`config.mk`:
```
export PLATFORM = ihp-sg13g2
export DESIGN_NAME = sdram_soc_test_master_flat
export DESIGN_NICKNAME = d
export VERILOG_FILES = /design/src/rtl/sdram_tester_pkg.sv /design/src/rtl/sdram_soc_test_master_if.sv /design/src/rtl/sdram_tester_lfsr.sv /design/src/rtl/sdram_soc_test_master.sv /design/src/flat_wrapper.sv
export SDC_FILE = /design/constraint.sdc
export NUM_CORES = 1
export LEC_CHECK = 0
export BUFFER_PORTS_ARGS = -buffer_cell sg13g2_buf_2
export CAP_MARGIN = 0
export CORE_ASPECT_RATIO = 1.4
export CORE_MARGIN = 35
export CORE_UTILIZATION = 40
export DETAILED_ROUTE_END_ITERATION = 12
export MAX_ROUTING_LAYER = Metal4
export SETUP_SLACK_MARGIN = 0.2
export SLEW_MARGIN = 20
export SYNTH_ARGS = -nofsm -noshare
export SYNTH_HDL_FRONTEND = slang
export SYNTH_SLANG_ARGS = --single-unit
```
`constraint.sdc`:
```
create_clock -name clk -period 2.3 [get_ports clk]
set_input_delay 0.115 -clock clk [delete_from_list [all_inputs] [get_ports clk]]
set_output_delay 0.115 -clock clk [all_outputs]
set_load 0.05 [all_outputs]
```
`src/rtl/sdram_tester_pkg.sv`:
```
// Shared types, widths and the test-pattern generator step for the SDRAM memory tester.
package sdram_tester_pkg;

  localparam int          DEF_ADDR_WIDTH = 23;
  localparam int          DEF_DATA_WIDTH = 32;
  localparam logic [31:0] LFSR_TAPS      = 32'h8020_0003;

  typedef enum logic [2:0] {
    ST_IDLE,
    ST_WAIT_INIT,
    ST_WR_ISSUE,
    ST_WR_WAIT,
    ST_RD_ISSUE,
    ST_RD_WAIT,
    ST_PASS,
    ST_FAIL
  } state_e;

  // Right-shift Galois LFSR step.
  function automatic logic [31:0] lfsr_step(input logic [31:0] cur);
    return (cur >> 1) ^ (cur[0] ? LFSR_TAPS : 32'h0);
  endfunction

endpackage

```
`src/rtl/sdram_soc_test_master_if.sv`:
```
// SoC-side request bus between the memory tester (master) and the SDRAM controller (slave).
interface sdram_soc_test_master_if import sdram_tester_pkg::*; #(
  parameter int ADDR_WIDTH = DEF_ADDR_WIDTH,
  parameter int DATA_WIDTH = DEF_DATA_WIDTH
);

  logic                    soc_side_busy_port;
  logic                    soc_side_ready_port;
  logic [DATA_WIDTH-1:0]   soc_side_rd_data_port;
  logic [ADDR_WIDTH-1:0]   soc_side_addr_port;
  logic [DATA_WIDTH-1:0]   soc_side_wr_data_port;
  logic [DATA_WIDTH/8-1:0] soc_side_wr_mask_port;
  logic                    soc_side_wr_en_port;
  logic                    soc_side_rd_en_port;

  modport master (
    input  soc_side_busy_port, soc_side_ready_port, soc_side_rd_data_port,
    output soc_side_addr_port, soc_side_wr_data_port, soc_side_wr_mask_port,
    output soc_side_wr_en_port, soc_side_rd_en_port
  );

  modport slave (
    output soc_side_busy_port, soc_side_ready_port, soc_side_rd_data_port,
    input  soc_side_addr_port, soc_side_wr_data_port, soc_side_wr_mask_port,
    input  soc_side_wr_en_port, soc_side_rd_en_port
  );

endinterface

```
`src/rtl/sdram_tester_lfsr.sv`:
```
// Pattern generator: reloads the seed on load, otherwise advances one step on step.
// A zero seed would lock the LFSR at zero, so it is replaced by 1.
module sdram_tester_lfsr import sdram_tester_pkg::*; #(
  parameter logic [31:0] SEED = 32'h0000_0001
) (
  input  logic        clk,
  input  logic        reset_n,
  input  logic        load,
  input  logic        step,
  output logic [31:0] value
);

  localparam logic [31:0] SEED_EFF = (SEED == 32'h0) ? 32'h1 : SEED;

  logic [31:0] value_q, value_d;

  always_comb begin
    value_d = value_q;
    if (load) begin
      value_d = SEED_EFF;
    end else if (step) begin
      value_d = lfsr_step(value_q);
    end
  end

  always_ff @(posedge clk) begin
    if (!reset_n) begin
      value_q <= SEED_EFF;
    end else begin
      value_q <= value_d;
    end
  end

  assign value = value_q;

endmodule

```
`src/rtl/sdram_soc_test_master.sv`:
```
// Built-in SDRAM tester: writes WORD_COUNT LFSR words from START_ADDR, reads them back and
// compares, reporting pass/fail, a saturating error count, the first failing word and timeouts.
module sdram_soc_test_master import sdram_tester_pkg::*; #(
  parameter int                    ADDR_WIDTH     = DEF_ADDR_WIDTH,
  parameter int                    DATA_WIDTH     = DEF_DATA_WIDTH,
  parameter logic [ADDR_WIDTH-1:0] START_ADDR     = '0,
  parameter int                    WORD_COUNT     = 1024,
  parameter logic [31:0]           SEED           = 32'h0000_0001,
  parameter int                    TIMEOUT_CYCLES = 4096
) (
  input  logic                  clk,
  input  logic                  reset_n_port,
  input  logic                  start_port,
  sdram_soc_test_master_if.master soc,
  output logic                  running_port,
  output logic                  done_port,
  output logic                  pass_port,
  output logic                  timeout_port,
  output logic [15:0]           error_count_port,
  output logic [ADDR_WIDTH-1:0] fail_addr_port,
  output logic [DATA_WIDTH-1:0] fail_data_port
);

  localparam int                    TW       = $clog2(TIMEOUT_CYCLES + 1);
  localparam logic [TW-1:0]         TMO_LAST = TW'(TIMEOUT_CYCLES - 1);
  localparam logic [ADDR_WIDTH-1:0] LAST_IDX = ADDR_WIDTH'(WORD_COUNT - 1);

  state_e                state_q, state_d;
  logic [ADDR_WIDTH-1:0] idx_q, idx_d;
  logic [TW-1:0]         tmo_q, tmo_d;
  logic                  busy_seen_q, busy_seen_d;
  logic                  ready_seen_q, ready_seen_d;
  logic [15:0]           err_cnt_q, err_cnt_d;
  logic [ADDR_WIDTH-1:0] fail_addr_q, fail_addr_d;
  logic [DATA_WIDTH-1:0] fail_data_q, fail_data_d;
  logic                  timeout_q, timeout_d;

  logic                  lfsr_load, lfsr_step_en;
  logic [31:0]           lfsr_value;
  logic [ADDR_WIDTH-1:0] cur_addr;
  logic [DATA_WIDTH-1:0] exp_data;
  logic                  waiting;

  sdram_tester_lfsr #(.SEED(SEED)) u_lfsr (
    .clk     (clk),
    .reset_n (reset_n_port),
    .load    (lfsr_load),
    .step    (lfsr_step_en),
    .value   (lfsr_value)
  );

  assign cur_addr = START_ADDR + idx_q;
  assign exp_data = DATA_WIDTH'(lfsr_value);
  assign waiting  = (state_q == ST_WAIT_INIT) || (state_q == ST_WR_WAIT) || (state_q == ST_RD_WAIT);

  always_comb begin
    state_d      = state_q;
    idx_d        = idx_q;
    busy_seen_d  = busy_seen_q;
    ready_seen_d = ready_seen_q;
    err_cnt_d    = err_cnt_q;
    fail_addr_d  = fail_addr_q;
    fail_data_d  = fail_data_q;
    timeout_d    = timeout_q;
    lfsr_load    = 1'b0;
    lfsr_step_en = 1'b0;

    case (state_q)
      ST_IDLE, ST_PASS, ST_FAIL: begin
        if (start_port) begin
          state_d     = ST_WAIT_INIT;
          idx_d       = '0;
          err_cnt_d   = '0;
          fail_addr_d = '0;
          fail_data_d = '0;
          timeout_d   = 1'b0;
          lfsr_load   = 1'b1;
        end
      end
      ST_WAIT_INIT: begin
        if (!soc.soc_side_busy_port) state_d = ST_WR_ISSUE;
      end
      ST_WR_ISSUE: state_d = ST_WR_WAIT;
      ST_WR_WAIT: begin
        // The write is only complete once the controller has shown busy and released it.
        if (soc.soc_side_busy_port) begin
          busy_seen_d = 1'b1;
        end else if (busy_seen_q) begin
          if (idx_q == LAST_IDX) begin
            idx_d     = '0;
            lfsr_load = 1'b1;
            state_d   = ST_RD_ISSUE;
          end else begin
            idx_d        = idx_q + ADDR_WIDTH'(1);
            lfsr_step_en = 1'b1;
            state_d      = ST_WR_ISSUE;
          end
        end
      end
      ST_RD_ISSUE: state_d = ST_RD_WAIT;
      ST_RD_WAIT: begin
        if (soc.soc_side_ready_port && !ready_seen_q) begin
          ready_seen_d = 1'b1;
          if (soc.soc_side_rd_data_port != exp_data) begin
            if (err_cnt_q != 16'hFFFF) err_cnt_d = err_cnt_q + 16'd1;
            if (err_cnt_q == 16'd0) begin
              fail_addr_d = cur_addr;
              fail_data_d = soc.soc_side_rd_data_port;
            end
          end
        end
        if (ready_seen_d && !soc.soc_side_busy_port) begin
          if (idx_q == LAST_IDX) begin
            state_d = (err_cnt_d == 16'd0) ? ST_PASS : ST_FAIL;
          end else begin
            idx_d        = idx_q + ADDR_WIDTH'(1);
            lfsr_step_en = 1'b1;
            state_d      = ST_RD_ISSUE;
          end
        end
      end
      default: state_d = ST_IDLE;
    endcase

    if (waiting && (tmo_q == TMO_LAST) && (state_d == state_q)) begin
      state_d   = ST_FAIL;
      timeout_d = 1'b1;
    end

    if (state_d != state_q) begin
      busy_seen_d  = 1'b0;
      ready_seen_d = 1'b0;
      tmo_d        = '0;
    end else if (waiting) begin
      tmo_d = tmo_q + TW'(1);
    end else begin
      tmo_d = tmo_q;
    end
  end

  always_ff @(posedge clk) begin
    if (!reset_n_port) begin
      state_q      <= ST_IDLE;
      idx_q        <= '0;
      tmo_q        <= '0;
      busy_seen_q  <= 1'b0;
      ready_seen_q <= 1'b0;
      err_cnt_q    <= '0;
      fail_addr_q  <= '0;
      fail_data_q  <= '0;
      timeout_q    <= 1'b0;
    end else begin
      state_q      <= state_d;
      idx_q        <= idx_d;
      tmo_q        <= tmo_d;
      busy_seen_q  <= busy_seen_d;
      ready_seen_q <= ready_seen_d;
      err_cnt_q    <= err_cnt_d;
      fail_addr_q  <= fail_addr_d;
      fail_data_q  <= fail_data_d;
      timeout_q    <= timeout_d;
    end
  end

  // IDLE is only reachable through reset, so gating on it keeps every output at zero there.
  assign soc.soc_side_addr_port    = (state_q == ST_IDLE) ? '0 : cur_addr;
  assign soc.soc_side_wr_data_port = ((state_q == ST_WR_ISSUE) || (state_q == ST_WR_WAIT)) ? exp_data : '0;
  assign soc.soc_side_wr_mask_port = '0;
  assign soc.soc_side_wr_en_port   = (state_q == ST_WR_ISSUE);
  assign soc.soc_side_rd_en_port   = (state_q == ST_RD_ISSUE);

  assign running_port     = waiting || (state_q == ST_WR_ISSUE) || (state_q == ST_RD_ISSUE);
  assign done_port        = (state_q == ST_PASS) || (state_q == ST_FAIL);
  assign pass_port        = (state_q == ST_PASS);
  assign timeout_port     = timeout_q;
  assign error_count_port = err_cnt_q;
  assign fail_addr_port   = fail_addr_q;
  assign fail_data_port   = fail_data_q;

endmodule

```
`src/flat_wrapper.sv`:
```
// flat-port wrapper written by rule: the top's interface ports become plain ports
module sdram_soc_test_master_flat import sdram_tester_pkg::*;
#(
  parameter int                    ADDR_WIDTH     = DEF_ADDR_WIDTH,
  parameter int                    DATA_WIDTH     = DEF_DATA_WIDTH,
  parameter logic [ADDR_WIDTH-1:0] START_ADDR     = '0,
  parameter int                    WORD_COUNT     = 1024,
  parameter logic [31:0]           SEED           = 32'h0000_0001,
  parameter int                    TIMEOUT_CYCLES = 4096
)
  (clk, reset_n_port, start_port, running_port, done_port, pass_port, timeout_port, error_count_port, fail_addr_port, fail_data_port, soc_soc_side_busy_port, soc_soc_side_ready_port, soc_soc_side_rd_data_port, soc_soc_side_addr_port, soc_soc_side_wr_data_port, soc_soc_side_wr_mask_port, soc_soc_side_wr_en_port, soc_soc_side_rd_en_port);
  sdram_soc_test_master_if #(.ADDR_WIDTH(ADDR_WIDTH), .DATA_WIDTH(DATA_WIDTH)) soc_i ();
  input  logic clk;
  input  logic reset_n_port;
  input  logic start_port;
  output logic running_port;
  output logic done_port;
  output logic pass_port;
  output logic timeout_port;
  output logic [15:0] error_count_port;
  output logic [ADDR_WIDTH-1:0] fail_addr_port;
  output logic [DATA_WIDTH-1:0] fail_data_port;
  input wire logic [$bits(soc_i.soc_side_busy_port)-1:0] soc_soc_side_busy_port;
  input wire logic [$bits(soc_i.soc_side_ready_port)-1:0] soc_soc_side_ready_port;
  input wire logic [$bits(soc_i.soc_side_rd_data_port)-1:0] soc_soc_side_rd_data_port;
  output wire logic [$bits(soc_i.soc_side_addr_port)-1:0] soc_soc_side_addr_port;
  output wire logic [$bits(soc_i.soc_side_wr_data_port)-1:0] soc_soc_side_wr_data_port;
  output wire logic [$bits(soc_i.soc_side_wr_mask_port)-1:0] soc_soc_side_wr_mask_port;
  output wire logic [$bits(soc_i.soc_side_wr_en_port)-1:0] soc_soc_side_wr_en_port;
  output wire logic [$bits(soc_i.soc_side_rd_en_port)-1:0] soc_soc_side_rd_en_port;
  assign soc_i.soc_side_busy_port = soc_soc_side_busy_port;
  assign soc_i.soc_side_ready_port = soc_soc_side_ready_port;
  assign soc_i.soc_side_rd_data_port = soc_soc_side_rd_data_port;
  assign soc_soc_side_addr_port = soc_i.soc_side_addr_port;
  assign soc_soc_side_wr_data_port = soc_i.soc_side_wr_data_port;
  assign soc_soc_side_wr_mask_port = soc_i.soc_side_wr_mask_port;
  assign soc_soc_side_wr_en_port = soc_i.soc_side_wr_en_port;
  assign soc_soc_side_rd_en_port = soc_i.soc_side_rd_en_port;
  sdram_soc_test_master #(.ADDR_WIDTH(ADDR_WIDTH), .DATA_WIDTH(DATA_WIDTH), .START_ADDR(START_ADDR), .WORD_COUNT(WORD_COUNT), .SEED(SEED), .TIMEOUT_CYCLES(TIMEOUT_CYCLES)) u_core (.clk(clk), .reset_n_port(reset_n_port), .start_port(start_port), .soc(soc_i), .running_port(running_port), .done_port(done_port), .pass_port(pass_port), .timeout_port(timeout_port), .error_count_port(error_count_port), .fail_addr_port(fail_addr_port), .fail_data_port(fail_data_port));
endmodule
```
; ---- Word level (Yosys, flattened, before mapping)
; Cells that the tools add are included.
[word_totals]
register_bits = 145
latch_bits = 0
ram_bits = 0
rom_bits = 0
inputBits = 37
output_inout_bits = 136
elab_cells = 113
n_memories = 0
[classes]
add_sub_neg = 3
multipliers = 0
div_mod_pow = 0
n_lt_le_gt_ge = 0
n_eq_ne = 21
shift = 0
muxes = 50
n_bitwise = 2
n_reduce_logical = 27
[op_table]
columns = cell, count
row1 = 23-bit 2-to-1 mux, 10
row2 = 32-bit 2-to-1 mux, 6
row3 = 16-bit 2-to-1 mux, 5
row4 = 23-bit one-hot mux with 3 select lines, 1
row5 = 32-bit one-hot mux with 2 select lines, 1
row6 = 23-bit one-hot mux with 2 select lines, 1
row7 = 16-bit zero test, 2
row8 = 32-bit != test, 1
row9 = 16-bit one-hot mux with 2 select lines, 1
row10 = 31-bit by 32-bit XOR with 32-bit output, 1
row11 = 3-bit 2-to-1 mux, 8
row12 = "23-bit by 1-bit adder with 23-bit output, second input constant", 1
row13 = "23-bit by 10-bit equality test with 1-bit output, second input constant", 1
row14 = 3-bit one-hot mux with 6 select lines, 1
row15 = "16-bit by 1-bit adder with 16-bit output, second input constant", 1
row16 = "16-bit != test, second input constant", 1
row17 = 1-bit 2-to-1 mux, 14
row18 = "2-bit != test, second input constant", 7
row19 = "13-bit by 1-bit adder with 13-bit output, second input constant", 1
row20 = "13-bit by 12-bit equality test with 1-bit output, second input constant", 1
row21 = "3-bit equality test, second input constant", 4
row22 = "3-bit by 2-bit equality test with 1-bit output, second input constant", 2
row23 = 1-bit logical OR, 6
row24 = 2-bit AND reduction, 3
row25 = 15 further kinds, 23

; ---- Depth between registers and ports, before layout
; Gate-level depths: netlist of the first run.
[depth]
ltp_word = 15
mapped_depth = 13

; ---- By module
; A second synthesis of the first run with hierarchy kept.
[hier_totals]
hier_cells = 995
hier_area_um2 = 15135.4
[by_module_without_submodules]
columns = module, instances, cells_each, area_each_um2, seq_area_each_um2
row1 = sdram_soc_test_master, 1, 854, 12446.4, 5535.7
row2 = sdram_tester_lfsr, 1, 141, 2688.9, 1567.6

; ---- Worst setup path before layout of the first run
; OpenSTA, ideal clock, no wires.
[synth_path]
path_kind = register -> register
from = register u_core.err_cnt_q[6] (netlist: u_core.error_count_port[6])
to = register u_core.err_cnt_q[8] (netlist: u_core.error_count_port[8])
t_arrival_ps = 1506
slack_ps = 678
path_stages_with_launch = 11
path_buffers = 3
period_less_slack_ps = 1622
path_cell_list = dfrbpq_1 buf_1 nand3_1 buf_1 nor3_2 nor2b_1 and3_1 buf_1 nand2b_1 mux2_1 and2_1
[synth_between]
elab_chain_cells = 6
[synth_rtl]
columns = item, line_no
row1 = from (decl), sdram_soc_test_master.sv:33  ; logic [15:0] err_cnt_q, err_cnt_d;
row2 = from (signal assigned), sdram_soc_test_master.sv:158  ; err_cnt_q <= err_cnt_d;
row3 = 16-bit by 1-bit adder with 16-bit output or 16-bit != test (tied branches), sdram_soc_test_master.sv:105  ; if (err_cnt_q != 16'hFFFF) err_cnt_d = err_cnt_q + 16'd1;
row4 = 16-bit 2-to-1 mux (*), sdram_soc_test_master.sv:105
row5 = 16-bit 2-to-1 mux (*), sdram_soc_test_master.sv:104  ; if (soc.soc_side_rd_data_port != exp_data) begin
row6 = 16-bit 2-to-1 mux (*), sdram_soc_test_master.sv:102  ; if (soc.soc_side_ready_port && !ready_seen_q) begin
row7 = 16-bit 2-to-1 mux (*), sdram_soc_test_master.sv:68  ; case (state_q)
row8 = 16-bit one-hot mux with 2 select lines (*), sdram_soc_test_master.sv:68
; Mark *: on every way between the ends. The rest lies on a longest branch, timed or not. The select of a mux whose other input is x is not followed.
; A chain may end at the register's enable or synchronous reset.

; ---- Final worst setup path of the first run
[layout_path]
from = register u_core.u_lfsr.value_q[22] (netlist: u_core.u_lfsr.value[22])
to = register u_core.state_q[0]
[layout_between]
elab_chain_cells = 12
[layout_rtl]
columns = item, line_no
row1 = from (decl), sdram_tester_lfsr.sv:15  ; logic [31:0] value_q, value_d;
row2 = from (signal assigned), sdram_tester_lfsr.sv:30  ; value_q <= value_d;
row3 = 32-bit != test (*), sdram_soc_test_master.sv:104
row4 = 16-bit 2-to-1 mux (*), sdram_soc_test_master.sv:104
row5 = 16-bit 2-to-1 mux (*), sdram_soc_test_master.sv:102
row6 = 16-bit 2-to-1 mux (*), sdram_soc_test_master.sv:68
row7 = 16-bit zero test (*), sdram_soc_test_master.sv:114  ; state_d = (err_cnt_d == 16'd0) ? ST_PASS : ST_FAIL;
row8 = 1-bit 2-to-1 mux (*), sdram_soc_test_master.sv:114
row9 = 3-bit 2-to-1 mux (*), sdram_soc_test_master.sv:113  ; if (idx_q == LAST_IDX) begin
row10 = 3-bit 2-to-1 mux (*), sdram_soc_test_master.sv:112  ; if (ready_seen_d && !soc.soc_side_busy_port) begin
row11 = 3-bit one-hot mux with 6 select lines (*), sdram_soc_test_master.sv:68
row12 = 3-bit equality test, sdram_soc_test_master.sv:125  ; if (waiting && (tmo_q == TMO_LAST) && (state_d == state_q)) begin
row13 = 1-bit logical AND, sdram_soc_test_master.sv:125
row14 = 3-bit 2-to-1 mux (*), sdram_soc_test_master.sv:125
row15 = to (signal assigned), sdram_soc_test_master.sv:153  ; state_q <= state_d;
row16 = to (decl), sdram_soc_test_master.sv:28  ; state_e state_q, state_d;
; Marked as above.

==> impl_metrics.env, run 1 <==
export IMPL_combPwrFrac=0.050
export IMPL_drc=0
export IMPL_skew_ns=0.01833
export IMPL_io_buffers=168
export IMPL_final_max_slew_viol_count=0
export IMPL_min_period_ns=2.011
export IMPL_numCtsBuffers=49
export IMPL_cp_end_kind="flip-flop"
export IMPL_grt_first_pass_wirelength_mm=54.24
export IMPL_fmax_mhz=497.3
export IMPL_drive_gt1_frac=0.1824
export IMPL_netlist_top_cells_area="dfrbpq_1 (47%), and2_1 (9.1%), mux2_1 (7.2%)"
export IMPL_clock_sinks=145
export IMPL_ys_ff_latch=145
export IMPL_arrival_ns=2.26
export IMPL_cts_tree="built"
export IMPL_routed_wl_mm=37.01
export IMPL_swShare=0.1685
export IMPL_synth_area_um2=15180
export IMPL_n_antenna_cell=0
export IMPL_htree_levels=5
export IMPL_cts_root_buf="buf_8"
export IMPL_taps=0
export IMPL_dp_hpwl_mm=30.24
export IMPL_hold_path_class="in2reg"
export IMPL_clk_pin_slew_ns=0.03
export IMPL_grt_overflow_total=0
export IMPL_metal3_usage=0.1043
export IMPL_drv_fanout=1
export IMPL_die_w_um=234.7
export IMPL_grt_use_metal2=0.1752
export IMPL_synthFlopType="dfrbpq_1"
export IMPL_internal_power_w=0.005627
export IMPL_setup_viol=0
export IMPL_final_nets=1356
export IMPL_seqPwrFrac=0.507
export IMPL_worstMarginPinSlew_ns=0.4064
export IMPL_start_util=0.4078
export IMPL_peakVddDrop_v=0.01195
export IMPL_vias=7148
export IMPL_drt_pass1_iter_count=4
export IMPL_clockBufferDepth=3
export IMPL_first_global_vias=7265
export IMPL_drtAntennaViolNets=0
export IMPL_power_switching_w=0.001140
export IMPL_worstPathRequired_ns=2.54
export IMPL_row_count=60
export IMPL_rsz0062_at_grt="yes"
export IMPL_via_per_inst=5.366
export IMPL_status="finished, violations left"
export IMPL_antenna_found_initial=0
export IMPL_tns_ns=0
export IMPL_yosys_warnings=1
export IMPL_startpoint_type="flip-flop"
export IMPL_synthTopCellsByCount="and2_1 (153), dfrbpq_1 (145), nand2_1 (95)"
export IMPL_post_synth_top_count_cell="and2_1"
export IMPL_ys_seq_area_frac=0.4678
export IMPL_p_leak_nw=1214
export IMPL_grt_max_degree=17
export IMPL_die_h_um=300.5
export IMPL_synthCells=951
export IMPL_crit_path_max_fanout=7
export IMPL_hold_viol=0
export IMPL_power_density_nw_per_um2=350.9
export IMPL_die_area_um2=70530
export IMPL_pwr_share_clk=0.444
export IMPL_core_area_um2=37230
export IMPL_insertion_delay_ns=0.38
export IMPL_post_synth_cell_area_avg_um2=15.97
export IMPL_drtIter0Drc=429
export IMPL_synth_top_area_frac=0.4678
export IMPL_maxSlewHeadroom=0.8379
export IMPL_detail_route_wl_per_cell_um=27.78
export IMPL_path_class="reg2reg"
export IMPL_ios=173
export IMPL_finalPower_w=0.006769
export IMPL_cap_violations=0
export IMPL_place_gp_congestion=0.6707
export IMPL_grt_busiest_layer="Metal2"
export IMPL_violations="fanout limit"
export IMPL_syn2layout_area_growth_pct=27.03
export IMPL_final_period_utilization=0.8743
export IMPL_grtUsageTotal=0.09415
export IMPL_synth_largest_area_cell="dfrbpq_1"
export IMPL_synth_cell_types=37
export IMPL_grt_util_metal4=0.0004260
## power groups by stage
stage | Clock, W | Sequential (W) | Combinational [W]
floorplan | 0 | 0.00345 | 0.000244
global route | 0.00316 | 0.00343 | 0.000371
CTS | 0.00304 | 0.00343 | 0.000333
finish | 0.00300 | 0.00343 | 0.000337
detailed placement | 0 | 0.00346 | 0.000328
global placement | 0 | 0.00346 | 0.000328
## stage by stage
stage	utilization	instance area [um^2]	hold slack, ns	setup WS, ns	cells
4_1_cts	0.5166	19230	0.05275	0.2636	1326
3_5_place_dp	0.4724	17590	0.2693	0.1831	1259
5_1_grt	0.5181	19290	0.04097	0.1842	1332
2_1_floorplan	-	16250	0.2325	0.6775	1098
3_3_place_gp	0.4724	17590	0.2728	0.1933	1259
6_report	0.5181	19290	0.07818	0.2892	1332
## kinds of logic after synthesis
family,count (synthesis),synth area share
compound gates,104,0.06512
xor+xnor,62,0.05927
buf+inv,104,0.05735
flops,145,0.4678
mux,60,0.07169
other cells,2,0.0009559
simple gates,474,0.2778
## critical path, stage by stage, from the launching register on
cell      delay [ns]
dfrbpq_1        0.25
xnor2_1         0.13
nand4_1         0.28
nor4_2          0.24
a21oi_1         0.15
buf_1           0.19
buf_1           0.16
nand2_1         0.07
mux2_1          0.17
nor3_1          0.14
a21oi_1         0.11
## layout by cell type (no fill, tap or decap), drive strengths merged
master       netlist  layout
tiehi              1     145
a21o               4       4
nand2b            13      13
nor2b             25      25
a22oi              2       2
and3               8       8
dfrbpq           145     145
nor2              83      83
o21ai             27      27
a21oi             67      67
nor3              27      27
nand2             96      96
or3                7       7
xor2              14      14
xnor2             48      48
buf               79     295
and4               6       6
nor4               9       9
and2             153     153
nand3             16      16
inv               25      40
mux2              60      60
nand3b             2       2
a221oi             4       4
or4                4       4
or2                6       6
tielo              1       4
dlygate4sd3        0       3
nand4             19      19
## area by class of cell
class                   instances  area, um^2
clock buffers                  49        1504
clock inverters                15       81.65
fillers                      2189       17940
tie cells                     149        1081
multi-input cells             700        7214
inverters                      25       139.7
flip-flops and latches        145        7103
repair buffers                249        2165
## flip-flops by register name, indices dropped and copies added, names as in the netlist
name                     count
u_core.idx_q                23
u_core.ready_seen_q          1
u_core.state_q               3
u_core.busy_seen_q           1
u_core.u_lfsr.value         32
u_core.error_count_port     16
u_core.timeout_port          1
u_core.fail_data_port       32
u_core.tmo_q                13
u_core.fail_addr_port       23
## layer usage
metal	routed length [um]	vias up
Metal1	-	3833
Metal2	19910	3159
Metal3	16130	156
Metal5	0	-
Metal4	968	0
## worst paths after layout
kind / from / to / slack, ns / depth (start not counted)
worst max register to register: u_core.u_lfsr.value[22] / u_core.state_q[0] / 0.29 / 10
worst max-delay path: u_core.u_lfsr.value[22] / u_core.state_q[0] / 0.29 / 10
worst min-delay path: start_port / u_core.state_q[2] / 0.08 / 4
worst min register to register: u_core.tmo_q[12] / u_core.tmo_q[12] / 0.27 / 2
## timing repair
| action | in CTS | in global routing |
|---|---|---|
| hold buffers | 3 | 0 |
| endpoints found under the setup margin | 6 | 22 |
| gates cloned | 0 | 0 |
| hold endpoints to repair | 4 | 0 |
| setup buffers | 0 | 6 |
| gates resized for setup | 1 | 4 |
| pin swaps | 0 | 4 |
No activity file was read; power rests on OpenSTA's default activity.
==> run 2, diff against run 1 <==
--- a/config.mk
+++ b/config.mk
@@ -11,5 +11,6 @@
 export CORE_MARGIN = 35
-export CORE_UTILIZATION = 40
+export CORE_UTILIZATION = 55
 export DETAILED_ROUTE_END_ITERATION = 12
 export MAX_ROUTING_LAYER = Metal4
+export PLACE_DENSITY = 0.8
 export SETUP_SLACK_MARGIN = 0.2
--- a/constraint.sdc
+++ b/constraint.sdc
@@ -3,2 +3,2 @@
 set_output_delay 0.115 -clock clk [all_outputs]
-set_load 0.05 [all_outputs]
+set_load 0.01 [all_outputs]
==> run 2 against run 1 <==
Compared with the run above:
- first-iteration DRC count is 0.23% higher
- hold slack better by 0.0030 ns
- maximum frequency is 2.3% higher
- final cell count is 0.30% lower
- flip-flop and latch count stayed put
- register-to-register slack better by 0.05 ns
- the run still ends with fanout limit unresolved
- global-route usage is 2.1 points higher
- sequential share of layout area is 0.063 points higher
- largest cell class unchanged
- clock skew is 0.011 ns lower
- via count is 2.1% higher
- largest power group unchanged
- non-clock buffer count is 4 lower
- critical path type unchanged
==> impl_metrics.env, run 2 (synthesized netlist as in run 1, its figures left out) <==
export IMPL_numCtsBuffers=49
export IMPL_holdCritStartpoint="start_port"
export IMPL_clockBufferDepth=3
export IMPL_core_area_um2=27020
export IMPL_io_buffers=168
export IMPL_place_gp_congestion=0.7277
export IMPL_hold_path_class="in2reg"
export IMPL_cts_tree="built"
export IMPL_reg2reg_setup_slack_ns=0.34
export IMPL_final_max_slew_viol_count=0
export IMPL_die_area_um2=56100
export IMPL_crit_chain="xnor2_1, nand4_1, nor4_2, a21oi_1, nand2_1, o21ai_1, buf_4, buf_1, mux2_1, and2_1"
export IMPL_grt_overflow_total=0
export IMPL_start_util=0.5620
export IMPL_routed_wl_mm=35.95
export IMPL_die_w_um=210.4
export IMPL_grt_max_degree=17
export IMPL_arrival_ns=2.21
export IMPL_hold_viol=0
export IMPL_rsz0062_at_grt="yes"
export IMPL_startpoint="u_core.u_lfsr.value[0]"
export IMPL_final_nets=1352
export IMPL_worst_slack_ns=0.3353
export IMPL_crit_path_max_fanout=8
export IMPL_dpl_worst_slack_ns=0.2759
export IMPL_min_period_ns=1.965
export IMPL_placed_cell_area_um2=17570
export IMPL_final_cell_mix="buf_2 (170), and2_1 (153), dfrbpq_1 (145), tiehi (145), nand2_1 (95)"
export IMPL_cts_root_buf="buf_8"
export IMPL_via_per_inst=5.498
export IMPL_clk_pin_slew_ns=0.03
export IMPL_detail_route_wl_per_cell_um=27.07
export IMPL_first_global_vias=7326
export IMPL_insertion_delay_ns=0.37
export IMPL_drive_gt1_frac=0.1785
export IMPL_antenna_found_initial=0
export IMPL_dp_hpwl_mm=28.56
export IMPL_ios=173
export IMPL_crit_slowest_cell="dfrbpq_1"
export IMPL_htree_levels=5
export IMPL_path_class="reg2reg"
export IMPL_tns_ns=0
export IMPL_drtAntennaViolNets=0
export IMPL_final_common_cell="buf_2"
export IMPL_worstPathRequired_ns=2.55
export IMPL_power_density_nw_per_um2=349.6
export IMPL_endpoint="u_core.fail_addr_port[20]"
export IMPL_cap_violations=0
export IMPL_rr_worst_depth=10
export IMPL_taps=0
export IMPL_slowest_delay_ns=0.27
export IMPL_design_area_um2=19260
export IMPL_skew_ns=0.006966
export IMPL_die_h_um=266.6
export IMPL_peakVddDrop_v=0.02894
export IMPL_fmax_mhz=509.0
export IMPL_drtIter0Drc=430
export IMPL_grt_first_pass_wirelength_mm=53.83
export IMPL_violations="fanout limit"
export IMPL_startpoint_type="flip-flop"
export IMPL_grtUsageTotal=0.1152
export IMPL_vias=7301
export IMPL_r2r_start="u_core.u_lfsr.value[0]"
export IMPL_syn2layout_area_growth_pct=26.81
export IMPL_clock_sinks=145
export IMPL_final_period_utilization=0.8542
export IMPL_setup_viol=0
export IMPL_drv_fanout=1
export IMPL_row_count=51
export IMPL_n_antenna_cell=0
export IMPL_drc=0
export IMPL_rr_endpoint="u_core.fail_addr_port[20]"
export IMPL_maxSlewHeadroom=0.8666
export IMPL_p_leak_nw=606.5
export IMPL_status="finished, violations left"
export IMPL_worstMarginPinSlew_ns=0.3344
export IMPL_drt_pass1_iter_count=5
export IMPL_cp_end_kind="flip-flop"
-- run 2: cell types whose count changed in the layout (fill, tap and decap cells not counted) --
cell / delta
nor2_1: +1
nor4_2: +1
nor2b_1: +1
nor2b_2: -1
nor4_1: -1
and3_2: -1
nor2_2: -1
buf_2: -4
and3_1: +1
-- run 2: area by class of cell --
type,count,area (um^2)
clock inverters,15,81.65
flip-flops and latches,145,7103
inverters,25,139.7
multi-input cells,700,7218
clock buffers,49,1504
repair buffers,245,2128
fillers,1260,7764
tie cells,149,1081
-- run 2: power breakdown --
part	internal [W]	switching (W)
sequential	0.00342	0.00000590
combinational	0.000121	0.000194
clock	0.00208	0.000908
-- run 2: critical path: cells and delay by family (launching register included) --
family,cells,cell delay (ns)
buffers and inverters,2,0.35
and+or+nand+nor,4,0.58
muxes,1,0.17
DFF,1,0.27
xor gates and xnor gates,1,0.16
AOI/OAI and AO/OA,2,0.31
-- run 2: worst min path at each step --
| stage | slack, ns | depth (start not counted) | endpoint |
|---|---|---|---|
| global route | 0.06 | 4 | u_core.fail_data_port[23] |
| finish | 0.08 | 4 | u_core.state_q[2] |
| detailed placement | 0.27 | 2 | u_core.tmo_q[12] |
| floorplan | 0.23 | 2 | u_core.busy_seen_q |
| global placement | 0.27 | 2 | u_core.tmo_q[12] |
| CTS | 0.05 | 4 | u_core.fail_data_port[17] |
-- run 2: through the flow --
step                      hold slack, ns  total power, W    util  cells
after floorplan                   0.2325        0.003684       -   1098
after global placement            0.2691        0.003757  0.6504   1259
after detailed placement          0.2710        0.003760  0.6504   1259
after CTS                        0.05482        0.006752  0.7109   1326
after global routing             0.06002        0.006907  0.7127   1328
final                            0.08115        0.006732  0.7127   1328
-- run 2: repair_timing --
item | 4_1_cts | 5_1_grt
gates resized for setup | 0 | 3
endpoints found under the hold margin | 5 | 0
endpoints found under the setup margin | 0 | 55
setup buffers | 0 | 2
hold buffers | 3 | 0
-- run 2: routing by layer --
metal | wire length [um] | share of wire | track usage | vias up
Metal1 | - | - | - | 3838
Metal3 | 16330 | 0.45 | 0.1334 | 224
Metal5 | 0 | 0 | - | -
Metal4 | 1339 | 0.037 | 0.0003798 | 0
Metal2 | 18270 | 0.51 | 0.2072 | 3239
==> run 3, diff against run 2 <==
CORE_UTILIZATION = 40   (was 55)
PLACE_DENSITY = unset   (was 0.8)
==> run 3 against run 2 <==
Compared with the run above:
- critical path depth is the same
- the flow still finishes with violations (fanout limit)
- combinational power is 2% higher
- flip-flop and latch count unchanged
- global-route usage decreased by 2.1 points
- sequential share of layout area is essentially flat
- highest routed layer unchanged
- first-iteration DRC count decreased by 14%
- power grew 0.37%
- maximum frequency is 0.19% higher
- final cell count rose by 0.15%
==> impl_metrics.env, run 3 (synthesized netlist as in run 1, its figures left out) <==
export IMPL_status="finished, violations left"
export IMPL_violations="fanout limit"
export IMPL_insertion_delay_ns=0.38
export IMPL_core_area_um2=37230
export IMPL_skew_ns=0.01967
export IMPL_finalPower_w=0.006757
export IMPL_path_class="reg2reg"
export IMPL_power_density_nw_per_um2=350.6
export IMPL_drtIter0Drc=368
export IMPL_clock_sinks=145
export IMPL_tns_ns=0
export IMPL_taps=0
export IMPL_dpl_worst_slack_ns=0.1831
export IMPL_numCtsBuffers=49
export IMPL_grt_max_degree=17
export IMPL_fillCellCount=2189
export IMPL_peakVddDrop_v=0.01200
export IMPL_maxSlewHeadroom=0.8339
export IMPL_die_area_um2=70530
export IMPL_setup_viol=0
export IMPL_detail_route_wl_per_cell_um=27.79
export IMPL_cts_root_buf="buf_8"
export IMPL_grt_first_pass_wirelength_mm=54.24
export IMPL_cap_violations=0
export IMPL_worstPathRequired_ns=2.55
export IMPL_row_count=60
export IMPL_final_cell_mix="buf_2 (173), and2_1 (153), dfrbpq_1 (145), tiehi (145), nand2_1 (95)"
export IMPL_htree_levels=5
export IMPL_drtAntennaViolNets=0
export IMPL_final_max_slew_viol_count=0
export IMPL_fmax_mhz=509.9
export IMPL_cts_tree="built"
export IMPL_hold_viol=0
export IMPL_die_h_um=300.5
export IMPL_cp_end_kind="flip-flop"
export IMPL_die_w_um=234.7
export IMPL_vias=7136
export IMPL_worstMarginPinSlew_ns=0.4165
export IMPL_drt_pass1_iter_count=4
export IMPL_hold_path_class="in2reg"
export IMPL_crit_path_max_fanout=7
export IMPL_start_util=0.4078
export IMPL_grt_overflow_total=0
export IMPL_n_antenna_cell=0
export IMPL_clk_pin_slew_ns=0.03
export IMPL_clockBufferDepth=3
export IMPL_routed_wl_mm=36.96
export IMPL_arrival_ns=2.21
export IMPL_place_gp_congestion=0.6707
export IMPL_final_nets=1354
export IMPL_regArea_um2=7103
export IMPL_rsz0062_at_grt="yes"
export IMPL_drc=0
export IMPL_multiInputGateArea_um2=7214
export IMPL_antenna_found_initial=0
export IMPL_p_leak_nw=1215
export IMPL_startpoint_type="flip-flop"
export IMPL_drv_fanout=1
export IMPL_final_period_utilization=0.8526
export IMPL_dp_hpwl_mm=30.24
export IMPL_syn2layout_area_growth_pct=26.92
export IMPL_worst_slack_ns=0.3389
export IMPL_via_per_inst=5.365
export IMPL_drive_gt1_frac=0.1820
export IMPL_io_buffers=168
export IMPL_first_global_vias=7265
export IMPL_final_common_cell="buf_2"
export IMPL_ios=173
export IMPL_grtUsageTotal=0.09415
export IMPL_min_period_ns=1.961
## run 3: cell count changes in the layout (fill, tap and decap cells not counted)
cell | previous run | this run
nor2_1 | 81 | 80
nor4_2 | 4 | 3
buf_1 | 70 | 69
and3_2 | 0 | 1
buf_2 | 170 | 173
nor2_2 | 2 | 3
nor2b_2 | 0 | 1
nor2b_1 | 25 | 24
nor4_1 | 5 | 6
and3_1 | 8 | 7
## run 3: through the flow
step,std cells,hold WS [ns],instance area [um^2],util
after floorplan,1098,0.2325,16250,-
after global placement,1259,0.2728,17590,0.4724
after detailed placement,1259,0.2693,17590,0.4724
after CTS,1326,0.05275,19230,0.5166
after global routing,1330,0.04097,19270,0.5176
final,1330,0.07446,19270,0.5176
## run 3: final cells by class
type                       count  share of cell area
inverter                      25            0.007249
sequential                   145              0.3686
clock inverter                15            0.004236
clock buffer                  49             0.07805
multi-input combinational    700              0.3743
tie                          149             0.05611
timing repair buffer         247              0.1115
## run 3: timing repair
item	in CTS	in global routing
setup buffers	0	4
gates resized for setup	1	3
endpoints found under the hold margin	4	0
pin swaps	0	3
setup endpoints to repair	6	6
hold buffers	3	0
## run 3: path summary, 6_finish.rpt
kind         cells past startpoint  slack (ns)               startpoint           endpoint
max                             10        0.34  u_core.u_lfsr.value[21]  u_core.state_q[0]
min reg2reg                      2        0.28         u_core.tmo_q[12]   u_core.tmo_q[12]
min                              4        0.07               start_port  u_core.state_q[2]
max reg2reg                     10        0.34  u_core.u_lfsr.value[21]  u_core.state_q[0]
## run 3: power by group
group          internal, W  switching [W]  total, W
sequential         0.00342     0.00000645   0.00343
combinational     0.000124       0.000198  0.000322
clock              0.00208       0.000924   0.00301
## run 3: per-layer routing
metal | vias up | track usage | wire length (um)
Metal1 | 3826 | - | -
Metal2 | 3142 | 0.1752 | 19810
Metal3 | 168 | 0.1043 | 16140
Metal4 | 0 | 0.0004260 | 1020
Metal5 | - | - | 0
## run 3: critical path, cell delays in order, from the launching register on
cell	delay, ns
dfrbpq_1	0.25
xnor2_1	0.13
nand4_1	0.24
nor4_2	0.21
a21oi_1	0.15
buf_1	0.19
buf_1	0.16
nand2_1	0.07
mux2_1	0.17
nor3_1	0.15
a21oi_1	0.11
